**src/rtl/ntt_delay_pkg.sv**
```systemverilog
// Shared types, defaults and width helpers for the NTT alignment delay line.
package ntt_delay_pkg;

    localparam int unsigned WIDTH_DEF     = 16;
    localparam int unsigned LANES_DEF     = 1;
    localparam int unsigned MAX_DELAY_DEF = 8;
    localparam int unsigned BUS_W_DEF     = WIDTH_DEF * LANES_DEF;

    // Width needed to hold a delay or count in 0..max_delay
    function automatic int unsigned dw_of(input int unsigned max_delay);
        return $clog2(max_delay + 1);
    endfunction

    // Config handshake pulse state
    typedef enum logic [1:0] {
        CFG_IDLE = 2'd0,
        CFG_ACK  = 2'd1,
        CFG_ERR  = 2'd2
    } cfg_state_t;

endpackage

```
**src/rtl/ntt_delay_stage.sv**
```systemverilog
// One enable-gated {valid, data} pipeline stage; only the valid bit is reset.
module ntt_delay_stage
    import ntt_delay_pkg::*;
#(
    parameter int unsigned BW = BUS_W_DEF
)(
    input  logic          clk,
    input  logic          rst_n,
    input  logic          i_en,
    input  logic          i_clr,
    input  logic          i_valid,
    input  logic [BW-1:0] i_data,
    output logic          o_valid,
    output logic [BW-1:0] o_data
);

    logic          r_valid;
    logic [BW-1:0] r_data;

    // Valid bit: synchronous clear wins over advance
    always_ff @(posedge clk or negedge rst_n) begin
        if (!rst_n) begin
            r_valid <= 1'b0;
        end else if (i_clr) begin
            r_valid <= 1'b0;
        end else if (i_en) begin
            r_valid <= i_valid;
        end
    end

    // Data payload: no reset, qualified downstream by the valid bit
    always_ff @(posedge clk) begin
        if (i_en) begin
            r_data <= i_data;
        end
    end

    assign o_valid = r_valid;
    assign o_data  = r_data;

endmodule

```
**src/rtl/ntt_delay_pipe.sv**
```systemverilog
// Run-time configurable, valid-tracked multi-lane delay line with stall and flush.
module ntt_delay_pipe
    import ntt_delay_pkg::*;
#(
    parameter int unsigned WIDTH         = WIDTH_DEF,
    parameter int unsigned LANES         = LANES_DEF,
    parameter int unsigned MAX_DELAY     = MAX_DELAY_DEF,
    parameter int unsigned DEFAULT_DELAY = MAX_DELAY_DEF,
    localparam int unsigned DW           = dw_of(MAX_DELAY),
    localparam int unsigned BW           = WIDTH * LANES
)(
    input  logic          clk,
    input  logic          rst_n,
    input  logic          en,
    input  logic          flush,
    input  logic          in_valid,
    input  logic [BW-1:0] din,
    input  logic          cfg_load,
    input  logic [DW-1:0] cfg_delay,
    output logic          cfg_ack,
    output logic          cfg_err,
    output logic          out_valid,
    output logic [BW-1:0] dout,
    output logic [DW-1:0] delay_cur,
    output logic [DW-1:0] inflight,
    output logic          busy
);

    logic [DW-1:0]        r_delay;
    logic [DW-1:0]        r_inflight;
    cfg_state_t           r_state;
    cfg_state_t           w_state_nxt;

    logic                 w_accept;
    logic [DW-1:0]        w_d_eff;
    logic                 w_inc;
    logic                 w_dec;
    logic                 w_tap_valid;
    logic [BW-1:0]        w_tap_data;
    logic [MAX_DELAY-1:0] w_stg_vin;
    logic [MAX_DELAY-1:0] w_stg_valid;
    logic [BW-1:0]        w_stg_din  [MAX_DELAY];
    logic [BW-1:0]        w_stg_data [MAX_DELAY];

    // A load is only safe when nothing is in flight, so words never straddle two delays
    assign w_accept = cfg_load & ~flush & (r_inflight == '0) & (cfg_delay <= DW'(MAX_DELAY));
    // Delay that governs the word captured on this edge
    assign w_d_eff  = w_accept ? cfg_delay : r_delay;

    // Stage chain; valid is killed once a word moves past the tap so stale words never resurface
    for (genvar k = 0; k < MAX_DELAY; k++) begin : g_stage
        if (k == 0) begin : g_head
            assign w_stg_vin[k] = in_valid & (w_d_eff != '0);
            assign w_stg_din[k] = din;
        end else begin : g_body
            assign w_stg_vin[k] = w_stg_valid[k-1] & (DW'(k) < w_d_eff);
            assign w_stg_din[k] = w_stg_data[k-1];
        end

        ntt_delay_stage #(
            .BW (BW)
        ) u_stage (
            .clk     (clk),
            .rst_n   (rst_n),
            .i_en    (en),
            .i_clr   (flush),
            .i_valid (w_stg_vin[k]),
            .i_data  (w_stg_din[k]),
            .o_valid (w_stg_valid[k]),
            .o_data  (w_stg_data[k])
        );
    end

    // Tap mux: select stage delay_cur-1
    always_comb begin
        w_tap_valid = 1'b0;
        w_tap_data  = '0;
        for (int k = 0; k < MAX_DELAY; k++) begin
            if (r_delay == DW'(k + 1)) begin
                w_tap_valid = w_stg_valid[k];
                w_tap_data  = w_stg_data[k];
            end
        end
    end

    // Output select: combinational bypass at zero delay, masked data otherwise
    always_comb begin
        out_valid = w_tap_valid;
        dout      = w_tap_valid ? w_tap_data : '0;
        if (r_delay == '0) begin
            out_valid = in_valid & en;
            dout      = (in_valid & en) ? din : '0;
        end
    end

    assign w_inc = in_valid & (w_d_eff != '0);
    assign w_dec = w_tap_valid & (r_delay != '0);

    // In-flight word counter
    always_ff @(posedge clk or negedge rst_n) begin
        if (!rst_n) begin
            r_inflight <= '0;
        end else if (flush) begin
            r_inflight <= '0;
        end else if (en) begin
            r_inflight <= r_inflight + DW'(w_inc) - DW'(w_dec);
        end
    end

    // Active delay register
    always_ff @(posedge clk or negedge rst_n) begin
        if (!rst_n) begin
            r_delay <= DW'(DEFAULT_DELAY);
        end else if (w_accept) begin
            r_delay <= cfg_delay;
        end
    end

    // Config pulse state register
    always_ff @(posedge clk or negedge rst_n) begin
        if (!rst_n) begin
            r_state <= CFG_IDLE;
        end else begin
            r_state <= w_state_nxt;
        end
    end

    // Config next state and pulse decode
    always_comb begin
        w_state_nxt = CFG_IDLE;
        cfg_ack     = 1'b0;
        cfg_err     = 1'b0;
        if (cfg_load) begin
            w_state_nxt = w_accept ? CFG_ACK : CFG_ERR;
        end
        case (r_state)
            CFG_ACK: cfg_ack = 1'b1;
            CFG_ERR: cfg_err = 1'b1;
            default: ;
        endcase
    end

    assign delay_cur = r_delay;
    assign inflight  = r_inflight;
    assign busy      = (r_inflight != '0);

endmodule

```
**config.mk**
```make
export PLATFORM = asap7
export DESIGN_NAME = ntt_delay_pipe
export DESIGN_NICKNAME = d
export VERILOG_FILES = /design/src/rtl/ntt_delay_pkg.sv /design/src/rtl/ntt_delay_stage.sv /design/src/rtl/ntt_delay_pipe.sv
export SDC_FILE = /design/constraint.sdc
export NUM_CORES = 1
export LEC_CHECK = 0
export ABC_AREA = 1
export BUFFER_PORTS_ARGS = -buffer_cell BUFx3_ASAP7_75t_R
export CAP_MARGIN = 5
export CELL_PAD_IN_SITES_DETAIL_PLACEMENT = 1
export CELL_PAD_IN_SITES_GLOBAL_PLACEMENT = 2
export CORE_MARGIN = 2
export CORE_UTILIZATION = 43
export CORNER = BC
export DETAILED_ROUTE_END_ITERATION = 8
export PLACE_DENSITY = 0.9
export SYNTH_ARGS = -nofsm -noshare
export SYNTH_HDL_FRONTEND = slang
export SYNTH_SLANG_ARGS = --single-unit
```
**constraint.sdc**
```tcl
# times in ps, capacitances in fF
create_clock -name clk -period 630 [get_ports clk]
set_input_delay 0 -clock clk [delete_from_list [all_inputs] [get_ports clk]]
set_output_delay 0 -clock clk [all_outputs]
set_load 10 [all_outputs]
```
After elaboration in Yosys (flattened, before gate mapping)
Index checks and enable logic that the tools add are counted.
{"block": "classes", "n_bitwise": 14, "reduce_logical": 6, "mux": 43, "addsub": 2, "n_eq_ne": 10, "n_lt_le_gt_ge": 8}
{"operator": "$mux 16", "n": 11}
{"operator": "$mux 1", "n": 27}
{"operator": "$eq 4x3->1 const B", "n": 4}
{"operator": "$lt 3x4->1 const A", "n": 4}
{"operator": "$and 1x1->1", "n": 13}
{"operator": "$mux 4", "n": 3}
{"operator": "$reduce_bool 4->1", "n": 3}
{"operator": "$eq 4x2->1 const B", "n": 2}
{"operator": "$logic_not 4->1", "n": 2}
{"operator": "$lt 2x4->1 const A", "n": 2}
{"operator": "$add 4x1->4", "n": 1}
{"operator": "$eq 4x1->1 const B", "n": 1}
{"operator": "$eq 4x4->1 const B", "n": 1}
{"operator": "$le 4x4->1 const B", "n": 1}
{"operator": "$lt 1x4->1 const A", "n": 1}
{"operator": "$mux 2", "n": 2}
{"operator": "$sub 4x1->4", "n": 1}
{"operator": "$eq 2x1->1 const B", "n": 1}
{"operator": "$eq 2x2->1 const B", "n": 1}
{"operator": "$reduce_bool 2->1", "n": 1}
{"operator": "$not 1->1", "n": 1}
{"block": "word_totals", "out_inout_bits": 28, "reg_bits": 146, "elab_cells": 102, "inputBits": 26}

Depth between registers and ports, before layout
Gate-level depths: netlist (run 1).
{"block": "depth", "word_depth": 13, "ltp_mapped": 15, "ltp_nobuf": 15}

Modules after synthesis
A second synthesis (run 1) with hierarchy kept.
{"block": "hier_totals", "cells_unflattened": 896, "hier_area_um2": 115.517}
{"mod": "ntt_delay_stage", "seq_area_each_um2": 5.045, "area_each_um2": 10.381, "n_inst": 8, "cells_each": 76}
{"mod": "ntt_delay_pipe", "seq_area_each_um2": 3.791, "area_each_um2": 32.470, "n_inst": 1, "cells_each": 288}

Least setup slack after synthesis (run 1)
OpenSTA, ideal clock, no wires.
{"block": "synth_path", "path_type": "register to register", "start": "register r_delay[3] (netlist: delay_cur[3])", "end": "register r_inflight[2] (netlist: inflight[2])", "stages_incl_launch_ff": 13, "synth_period_minus_slack_ps": 311.3, "n_path_buf": 1, "arrival_time_ps": 296.3, "setup_time_ps": 14.9, "setup_slack_ps": 318.7, "t_required_ps": 615.1, "cell_sequence": "DFFASRHQNx1 -> INVx2 -> NOR2x1 -> AND3x1 -> BUFx2 -> AO221x1 -> NOR2x2 -> AND2x2 -> OAI21x1 -> FAx1 -> XOR2x2 -> XOR2x2 -> AO22x1"}
{"block": "synth_between", "elab_chain_len": 13, "elab_cells_between_ends": 25, "classes_between": "add/sub: 2; eq/ne: 8; mux: 11; bitwise: 2; reduce/logical: 2"}
{"element": "start, declared", "line": "ntt_delay_pipe.sv:29", "source": "logic [DW-1:0] r_delay;"}
{"element": "start signal, assigned", "line": "ntt_delay_pipe.sv:113", "source": "r_delay <= DW'(DEFAULT_DELAY);"}
{"element": "start signal, assigned", "line": "ntt_delay_pipe.sv:115", "source": "r_delay <= cfg_delay;"}
{"element": "$eq 4x1->1", "line": "ntt_delay_pipe.sv:79", "source": "if (r_delay == DW'(k + 1)) begin"}
{"element": "$mux 1 (8 in a row)", "line": "ntt_delay_pipe.sv:79"}
{"element": "$and 1x1->1", "line": "ntt_delay_pipe.sv:97", "source": "assign w_dec = w_tap_valid & (r_delay != '0);"}
{"element": "$sub 4x1->4 (*)", "line": "ntt_delay_pipe.sv:106", "source": "r_inflight <= r_inflight + DW'(w_inc) - DW'(w_dec);"}
{"element": "$mux 4 (*)", "line": "ntt_delay_pipe.sv:105", "source": "end else if (en) begin"}
{"element": "$mux 4 (*)", "line": "ntt_delay_pipe.sv:103", "source": "end else if (flush) begin"}
{"element": "end signal, assigned", "line": "ntt_delay_pipe.sv:106"}
{"element": "end, declared", "line": "ntt_delay_pipe.sv:30", "source": "logic [DW-1:0] r_inflight;"}
Mark *: on every way between the ends. The rest lies on a longest branch, timed or not. The select of a mux whose other input is x is not followed.
A chain may end at the register's enable or synchronous reset.

Final worst setup path (run 1)
{"block": "layout_path", "start": "register r_delay[3] (netlist: delay_cur[3])", "end": "output port dout[11]"}
{"block": "layout_between", "elab_chain_len": 11, "elab_cells_between_ends": 27, "classes_between": "eq/ne: 8; mux: 18; reduce/logical: 1"}
{"element": "$eq 4x1->1", "line": "ntt_delay_pipe.sv:79"}
{"element": "$mux 16 / $mux 1 (equally long branches) (8 in a row)", "line": "ntt_delay_pipe.sv:79"}
{"element": "$mux 16", "line": "ntt_delay_pipe.sv:89", "source": "dout = w_tap_valid ? w_tap_data : '0;"}
{"element": "$mux 16 (*)", "line": "ntt_delay_pipe.sv:90", "source": "if (r_delay == '0) begin"}
{"element": "end, declared", "line": "ntt_delay_pipe.sv:23", "source": "output logic [BW-1:0] dout,"}
Mark *: on every way between the ends. The rest lies on a longest branch, timed or not.

==> impl_metrics.ini, run 1 <==
[grt]
grt_pass1_wl_mm = 3.53
overflow = 0
grt_pass1_vias = 7142
grtUsageTotal_pct = 7.35
grt_max_degree = 134

[finish]
drive_gt1_share_pct = 26.0
num_antenna_cells = 0
syn_to_final_growth_pct = 19.4
num-nets-final = 1011

[floorplanning]
core_area_sq_um = 231
die_y_um = 19.4
die_x_um = 19.4
ios = 54
die-area_sq_um = 374
rows = 56
start_util_pct = 43.9

[detailed_routing]
drt_iter0_drc = 176
avgViaCountPerCell = 6.50
routed_wl_mm = 2.21
route.detailed.drc = 0
antenna_left = 0
vias = 7205
dr.pass1.iters = 4
avgRoutedWirePerCell_um = 1.99

[clocking]
clkLatencyLatePin_ps = 63
htree_levels = 4
cts.sinks = 146
root_buffer = BUFx4
cts_tree = built
cts_buffers = 17
cts.repair.resized = 0
clockBufferDepth = 2
postCtsSetupBuffers = 0
clk_pin_slew_worst_paths_ps = 11

[timing]
hold_slack_ps = 4.89
max_freq_ghz = 2.34
finalClockSkew_ps = 4.15
fin_crit_sh_pct = 67.8
timing.slew.headroom_pct = 17.7
fin_crit_ps = 427
rsz0062_at_grt = no
drv_slew = 0
setup_violations = 0
hold_viol = 0
totalNegativeSetupSlack_ps = 0
tightestPinTransition_ps = 263

[power]
ir_drop_v = 0.00280
p_leak_nw = 70.2
power_density_nw_per_um2 = 9000

[synth]
ys.flop_type = DFFHQNx1
synth_comb_area_leader = simple AND/OR/NAND/NOR gates
synth_compound_area_share_pct = 22.7
synth_seq_cells = 146
synth_simple_gate_area_share_pct = 23.3
netlist_instances = 818
synth-warning-count = 1
synth_area_per_cell_sq_um = 0.124
syn_area_sq_um = 101
synth_cell_type_count = 34
ys_async_sr_fraction_pct = 12.3
ys_seq_area_share_pct = 43.6
synthXorXnorAreaFrac_pct = 0.475
synth_adder_area_share_pct = 0.201

[placed_design]
gp_congestion = 0.549
dp.final_hpwl_mm = 1.40
io_buffers = 53

[worst_setup_path]
critPathArrivalTime_ps = 427
worstPathRequired_ps = 630
critPathKind = register to output pin
worstPathMaxFanout = 17
cp-start-kind = register
crit_path_end_kind = output pin

[worst_hold_path]
min_path_type = input port to register

[flow_run]
cap_violations = 0

[run_status]
status = complete, no violations
==> synthesized netlist by cell type, types with 7 or more instances <==
library cell	instances	share of area, %
DFFASRHQNx1	18	6.7
BUFx2	43	3.1
AO21x1	133	11
OR5x1	9	1.0
AND2x2	23	2.0
AO221x1	7	1.0
AOI22x1	14	2.0
AO22x1	11	1.4
OAI21x1	19	2.2
AO32x1	10	1.2
INVx1	142	6.1
NOR2x1	136	12
DFFHQNx1	128	37
AOI21x1	11	1.3
NAND2x1	52	4.5
AND5x1	10	1.2
==> final cells by class <==
type	count	area, sq um
inverters	148	6.58
repair buffers	174	13.6
clock inverters	6	0.481
flip-flops and latches	146	44.1
fillers	1637	110
multi-input cells	479	47.3
clock buffers	25	4.81
tie cells	18	0.787
well taps	112	3.27
==> path summary, 6_finish.rpt <==
kind                                                        start                                      to  slack (ps)  depth (start not counted)
max                                        delay_cur[3]$_DFF_PN1_                                dout[11]         203                         10
min                                                            en  g_stage[7].u_stage.o_data[0]$_DFFE_PP_           5                          3
max reg2reg                                delay_cur[3]$_DFF_PN1_                 inflight[2]$_DFFE_PN0P_         223                         12
min reg2reg                g_stage[7].u_stage.o_data[2]$_DFFE_PP_  g_stage[7].u_stage.o_data[2]$_DFFE_PP_          36                          1
max in group asynchronous                                   rst_n  g_stage[2].u_stage.o_valid$_DFFE_PN0P_         576                          8
min in group asynchronous                                   rst_n                    r_state[1]$_DFF_PN0_           8                          7
==> registers in the layout, summed over array words and instances, names as in the netlist <==
register and cells:
g_stage.u_stage.o_data 128, g_stage.u_stage.o_valid 8, r_state 2, delay_cur 4, inflight 4
==> stage by stage <==
stage / power (mW) / instances / area, sq um / utilization (%) / setup WS [ps]
finish: 1.09 / 1108 / 121 / 52.4 / 203
CTS: 1.09 / 1107 / 121 / 52.3 / 205
detailed placement: 0.718 / 957 / 107 / 46.3 / 229
global placement: 0.716 / 957 / 107 / 46.3 / 235
floorplan: 0.678 / 835 / 102 / - / 319
global route: 1.12 / 1108 / 121 / 52.4 / 188
==> logic make-up (layout without fill, tap and decap cells) <==
| kind of cell | count (synthesis) | count (layout) |
|---|---|---|
| buffers and inverters | 192 | 353 |
| AO/OA/AOI/OAI | 222 | 222 |
| adder cells (fa/ha/maj) | 1 | 1 |
| flip-flops | 146 | 146 |
| AND/OR/NAND/NOR | 253 | 253 |
| other | 1 | 18 |
| XOR/XNOR | 3 | 3 |
==> report_power, final <==
group	switching (mW)	internal (mW)
sequential	0.0413	0.406
combinational	0.165	0.121
clock	0.141	0.214
total	0.347	0.741
==> cells in the final DEF (no fill, tap or decap), drive strengths merged <==
| cell | synthesis | final |
|---|---|---|
| AO221 | 7 | 7 |
| DFFASRHQN | 18 | 18 |
| NAND3 | 2 | 2 |
| AOI221 | 3 | 3 |
| XOR2 | 3 | 3 |
| AND2 | 24 | 24 |
| FA | 1 | 1 |
| DFFHQN | 128 | 128 |
| AOI21 | 11 | 11 |
| AO21 | 133 | 133 |
| TIEHI | 1 | 18 |
| OA211 | 6 | 6 |
| AO32 | 10 | 10 |
| NAND2 | 55 | 55 |
| AND3 | 6 | 6 |
| NOR2 | 142 | 142 |
| OAI22 | 1 | 1 |
| NOR3 | 2 | 2 |
| AND5 | 10 | 10 |
| AO22 | 11 | 11 |
| AOI211 | 1 | 1 |
| OR5 | 9 | 9 |
| INV | 148 | 154 |
| OA21 | 6 | 6 |
| OR4 | 3 | 3 |
| AOI22 | 14 | 14 |
| BUF | 44 | 199 |
| OAI21 | 19 | 19 |
==> critical path: stages, from the launching register on <==
cell and delay [ps]:
DFFASRHQNx1 65, INVx2 17, NOR2x1 26, AND3x1 77, AOI22x1 15, NAND2x1 19, NOR2x2 39, INVx1 48
OAI21x1 19, OAI21x1 9, BUFx3 24
==> routing by layer <==
| metal | up-vias | global-route usage [%] | routed length (um) |
|---|---|---|---|
| M6 | 0 | 0 | 0 |
| M1 | 2951 | - | - |
| M4 | 53 | 2.12 | 120 |
| M3 | 226 | 15.1 | 1110 |
| M2 | 3975 | 16.4 | 925 |
| M7 | - | 0 | 0 |
| M5 | 0 | 2.01 | 52 |
==> what timing repair did <==
item,CTS,global route
hold buffers,119,1
setup endpoints to repair,0,0
hold endpoints to repair,52,4
Note: power is estimated with default switching activity, not from simulation.
==> run 2: changes to the inputs <==
--- a/config.mk
+++ b/config.mk
@@ -11,10 +11,10 @@
 export CELL_PAD_IN_SITES_DETAIL_PLACEMENT = 1
 export CELL_PAD_IN_SITES_GLOBAL_PLACEMENT = 2
 export CORE_MARGIN = 2
-export CORE_UTILIZATION = 43
+export CORE_UTILIZATION = 40
 export CORNER = BC
 export DETAILED_ROUTE_END_ITERATION = 8
-export PLACE_DENSITY = 0.9
+export PLACE_DENSITY = 0.85
 export SYNTH_ARGS = -nofsm -noshare
 export SYNTH_HDL_FRONTEND = slang
 export SYNTH_SLANG_ARGS = --single-unit
==> constraint.sdc (replaced) <==
# times in ps, capacitances in fF
create_clock -name clk -period 430 [get_ports clk]
set_input_delay 0 -clock clk [delete_from_list [all_inputs] [get_ports clk]]
set_output_delay 0 -clock clk [all_outputs]
set_load 10 [all_outputs]
==> impl_metrics.ini, run 2 (synthesis results as in run 1) <==
[worst_setup_path]
worstPathRequired_ps = 430
critical-path-top-delay-family = buffers and inverters
slowest_stage = DFFASRHQNx1
cpMostUsedCell = BUFx3
crit_path_end_kind = output pin
slowest_delay_ps = 66
critPathKind = register to output pin
critPathArrivalTime_ps = 389
cp.buffers_inverters = 5
worstPathCellList = INVx2 -> NOR2x1 -> AND3x1 -> BUFx3 -> AO221x1 -> NOR2x2 -> BUFx3 -> INVx1 -> OAI21x1 -> OAI21x1 -> BUFx3
cp-start-kind = register
worstPathMaxFanout = 17

[timing]
setup_violations = 0
fin_crit_sh_pct = 90.5
drv_slew = 0
hold_slack_ps = -4.21
totalNegativeSetupSlack_ps = 0
finalClockSkew_ps = 4.91
rsz0062_at_grt = no
max_freq_ghz = 2.57
tightestPinTransition_ps = 297
timing.slew.headroom_pct = 7.11
hold_viol = 2
fin_crit_ps = 389

[flow_run]
cap_violations = 0

[clocking]
root_buffer = BUFx4
htree_levels = 4
cts.sinks = 146
postCtsSetupBuffers = 0
clkLatencyLatePin_ps = 63
cts_tree = built
clk_pin_slew_worst_paths_ps = 12
cts_buffers = 17
cts-hold-fix-buffers = 119
clockBufferDepth = 2
cts.repair.resized = 0

[grt]
grt_pass1_vias = 7051
overflow = 0
grt_max_degree = 109
grt_pass1_wl_mm = 3.47
grtUsageTotal_pct = 6.77

[detailed_routing]
avgRoutedWirePerCell_um = 1.96
antenna_left = 0
routed_wl_mm = 2.19
m2_length_um = 915
dr.pass1.iters = 3
vias = 7246
dr_wl_m4_um = 130
route.detailed.drc = 0
avgViaCountPerCell = 6.48
drt_iter0_drc = 218
route.m3.wl_mm = 1.08

[power]
power_density_nw_per_um2 = 12900
ir_drop_v = 0.00457
p_leak_nw = 70.4

[finish]
num_antenna_cells = 0
num-nets-final = 1017
syn_to_final_growth_pct = 19.6
nFillCells = 1683
layout_commonest_cell = INVx1
final_cell_mix = INVx1 (142), NOR2x1 (136), AO21x1 (133)
largest_reg_flops = 128
fin_util_pct = 48.9
drive_gt1_share_pct = 26.5

[placed_design]
io_buffers = 53
gp_congestion = 0.551
dp.final_hpwl_mm = 1.39

[floorplanning]
die_x_um = 19.9
rows = 58
die_y_um = 19.9
die-area_sq_um = 397
start_util_pct = 40.9
ios = 54
core_area_sq_um = 248

[run_status]
violations = hold timing
status = finished, violations left

[worst_hold_path]
min_path_type = input port to register
-- run 2: cell types whose count changed in the layout (fill, tap and decap cells not counted), sizes merged --
cell / delta
BUF: +5
INV: +2
-- run 2: worst paths after layout --
path	from	to	slack, ps	cells past startpoint
setup / recovery	delay_cur[3]$_DFF_PN1_	dout[8]	41	11
hold / removal	en	g_stage[1].u_stage.o_data[0]$_DFFE_PP_	-4	3
setup reg to reg	delay_cur[3]$_DFF_PN1_	inflight[2]$_DFFE_PN0P_	94	12
hold reg to reg	g_stage[7].u_stage.o_data[2]$_DFFE_PP_	g_stage[7].u_stage.o_data[2]$_DFFE_PP_	36	1
max in group asynchronous	rst_n	g_stage[2].u_stage.o_valid$_DFFE_PN0P_	378	8
min in group asynchronous	rst_n	r_state[1]$_DFF_PN0_	10	7
-- run 2: stage by stage --
| stage | power [mW] | instance area (sq um) | cells | worst slack [ps] |
|---|---|---|---|---|
| CTS | 1.56 | 121 | 1119 | 38.6 |
| detailed placement | 1.05 | 108 | 968 | 97.6 |
| floorplan | 0.993 | 102 | 835 | 119 |
| global route | 1.60 | 121 | 1119 | 24.2 |
| finish | 1.56 | 121 | 1119 | 41.0 |
| global placement | 1.05 | 108 | 968 | 101 |
-- run 2: cell type report --
| type | count | area (sq um) | area share (%) |
|---|---|---|---|
| clock buffers | 24 | 4.26 | 3.51 |
| clock inverters | 8 | 0.598 | 0.493 |
| inverters | 148 | 6.58 | 5.43 |
| multi-input cells | 479 | 47.3 | 39.1 |
| flip-flops and latches | 146 | 44.1 | 36.4 |
| well taps | 116 | 3.38 | 2.79 |
| tie cells | 18 | 0.787 | 0.650 |
| repair buffers | 180 | 14.1 | 11.6 |
-- run 2: tightest hold or removal path, stage by stage --
cell	delay, ps
BUFx2	10
BUFx5	24
AO21x1	26
-- run 2: per-layer routing --
metal  up-vias  global-route usage [%]  share of wire, %
M2        3997                    15.1                42
M3         232                    13.8                49
M6           0                       0                 0
M4          53                    2.05               5.9
M7           -                       0                 0
M1        2964                       -                 -
M5           0                    2.02               3.1
-- run 2: report_power, final --
| group | total [mW] | switching (mW) | internal (mW) |
|---|---|---|---|
| logic | 0.419 | 0.240 | 0.178 |
| clock network | 0.485 | 0.210 | 0.275 |
| registers | 0.655 | 0.0609 | 0.595 |
| total | 1.56 | 0.511 | 1.05 |
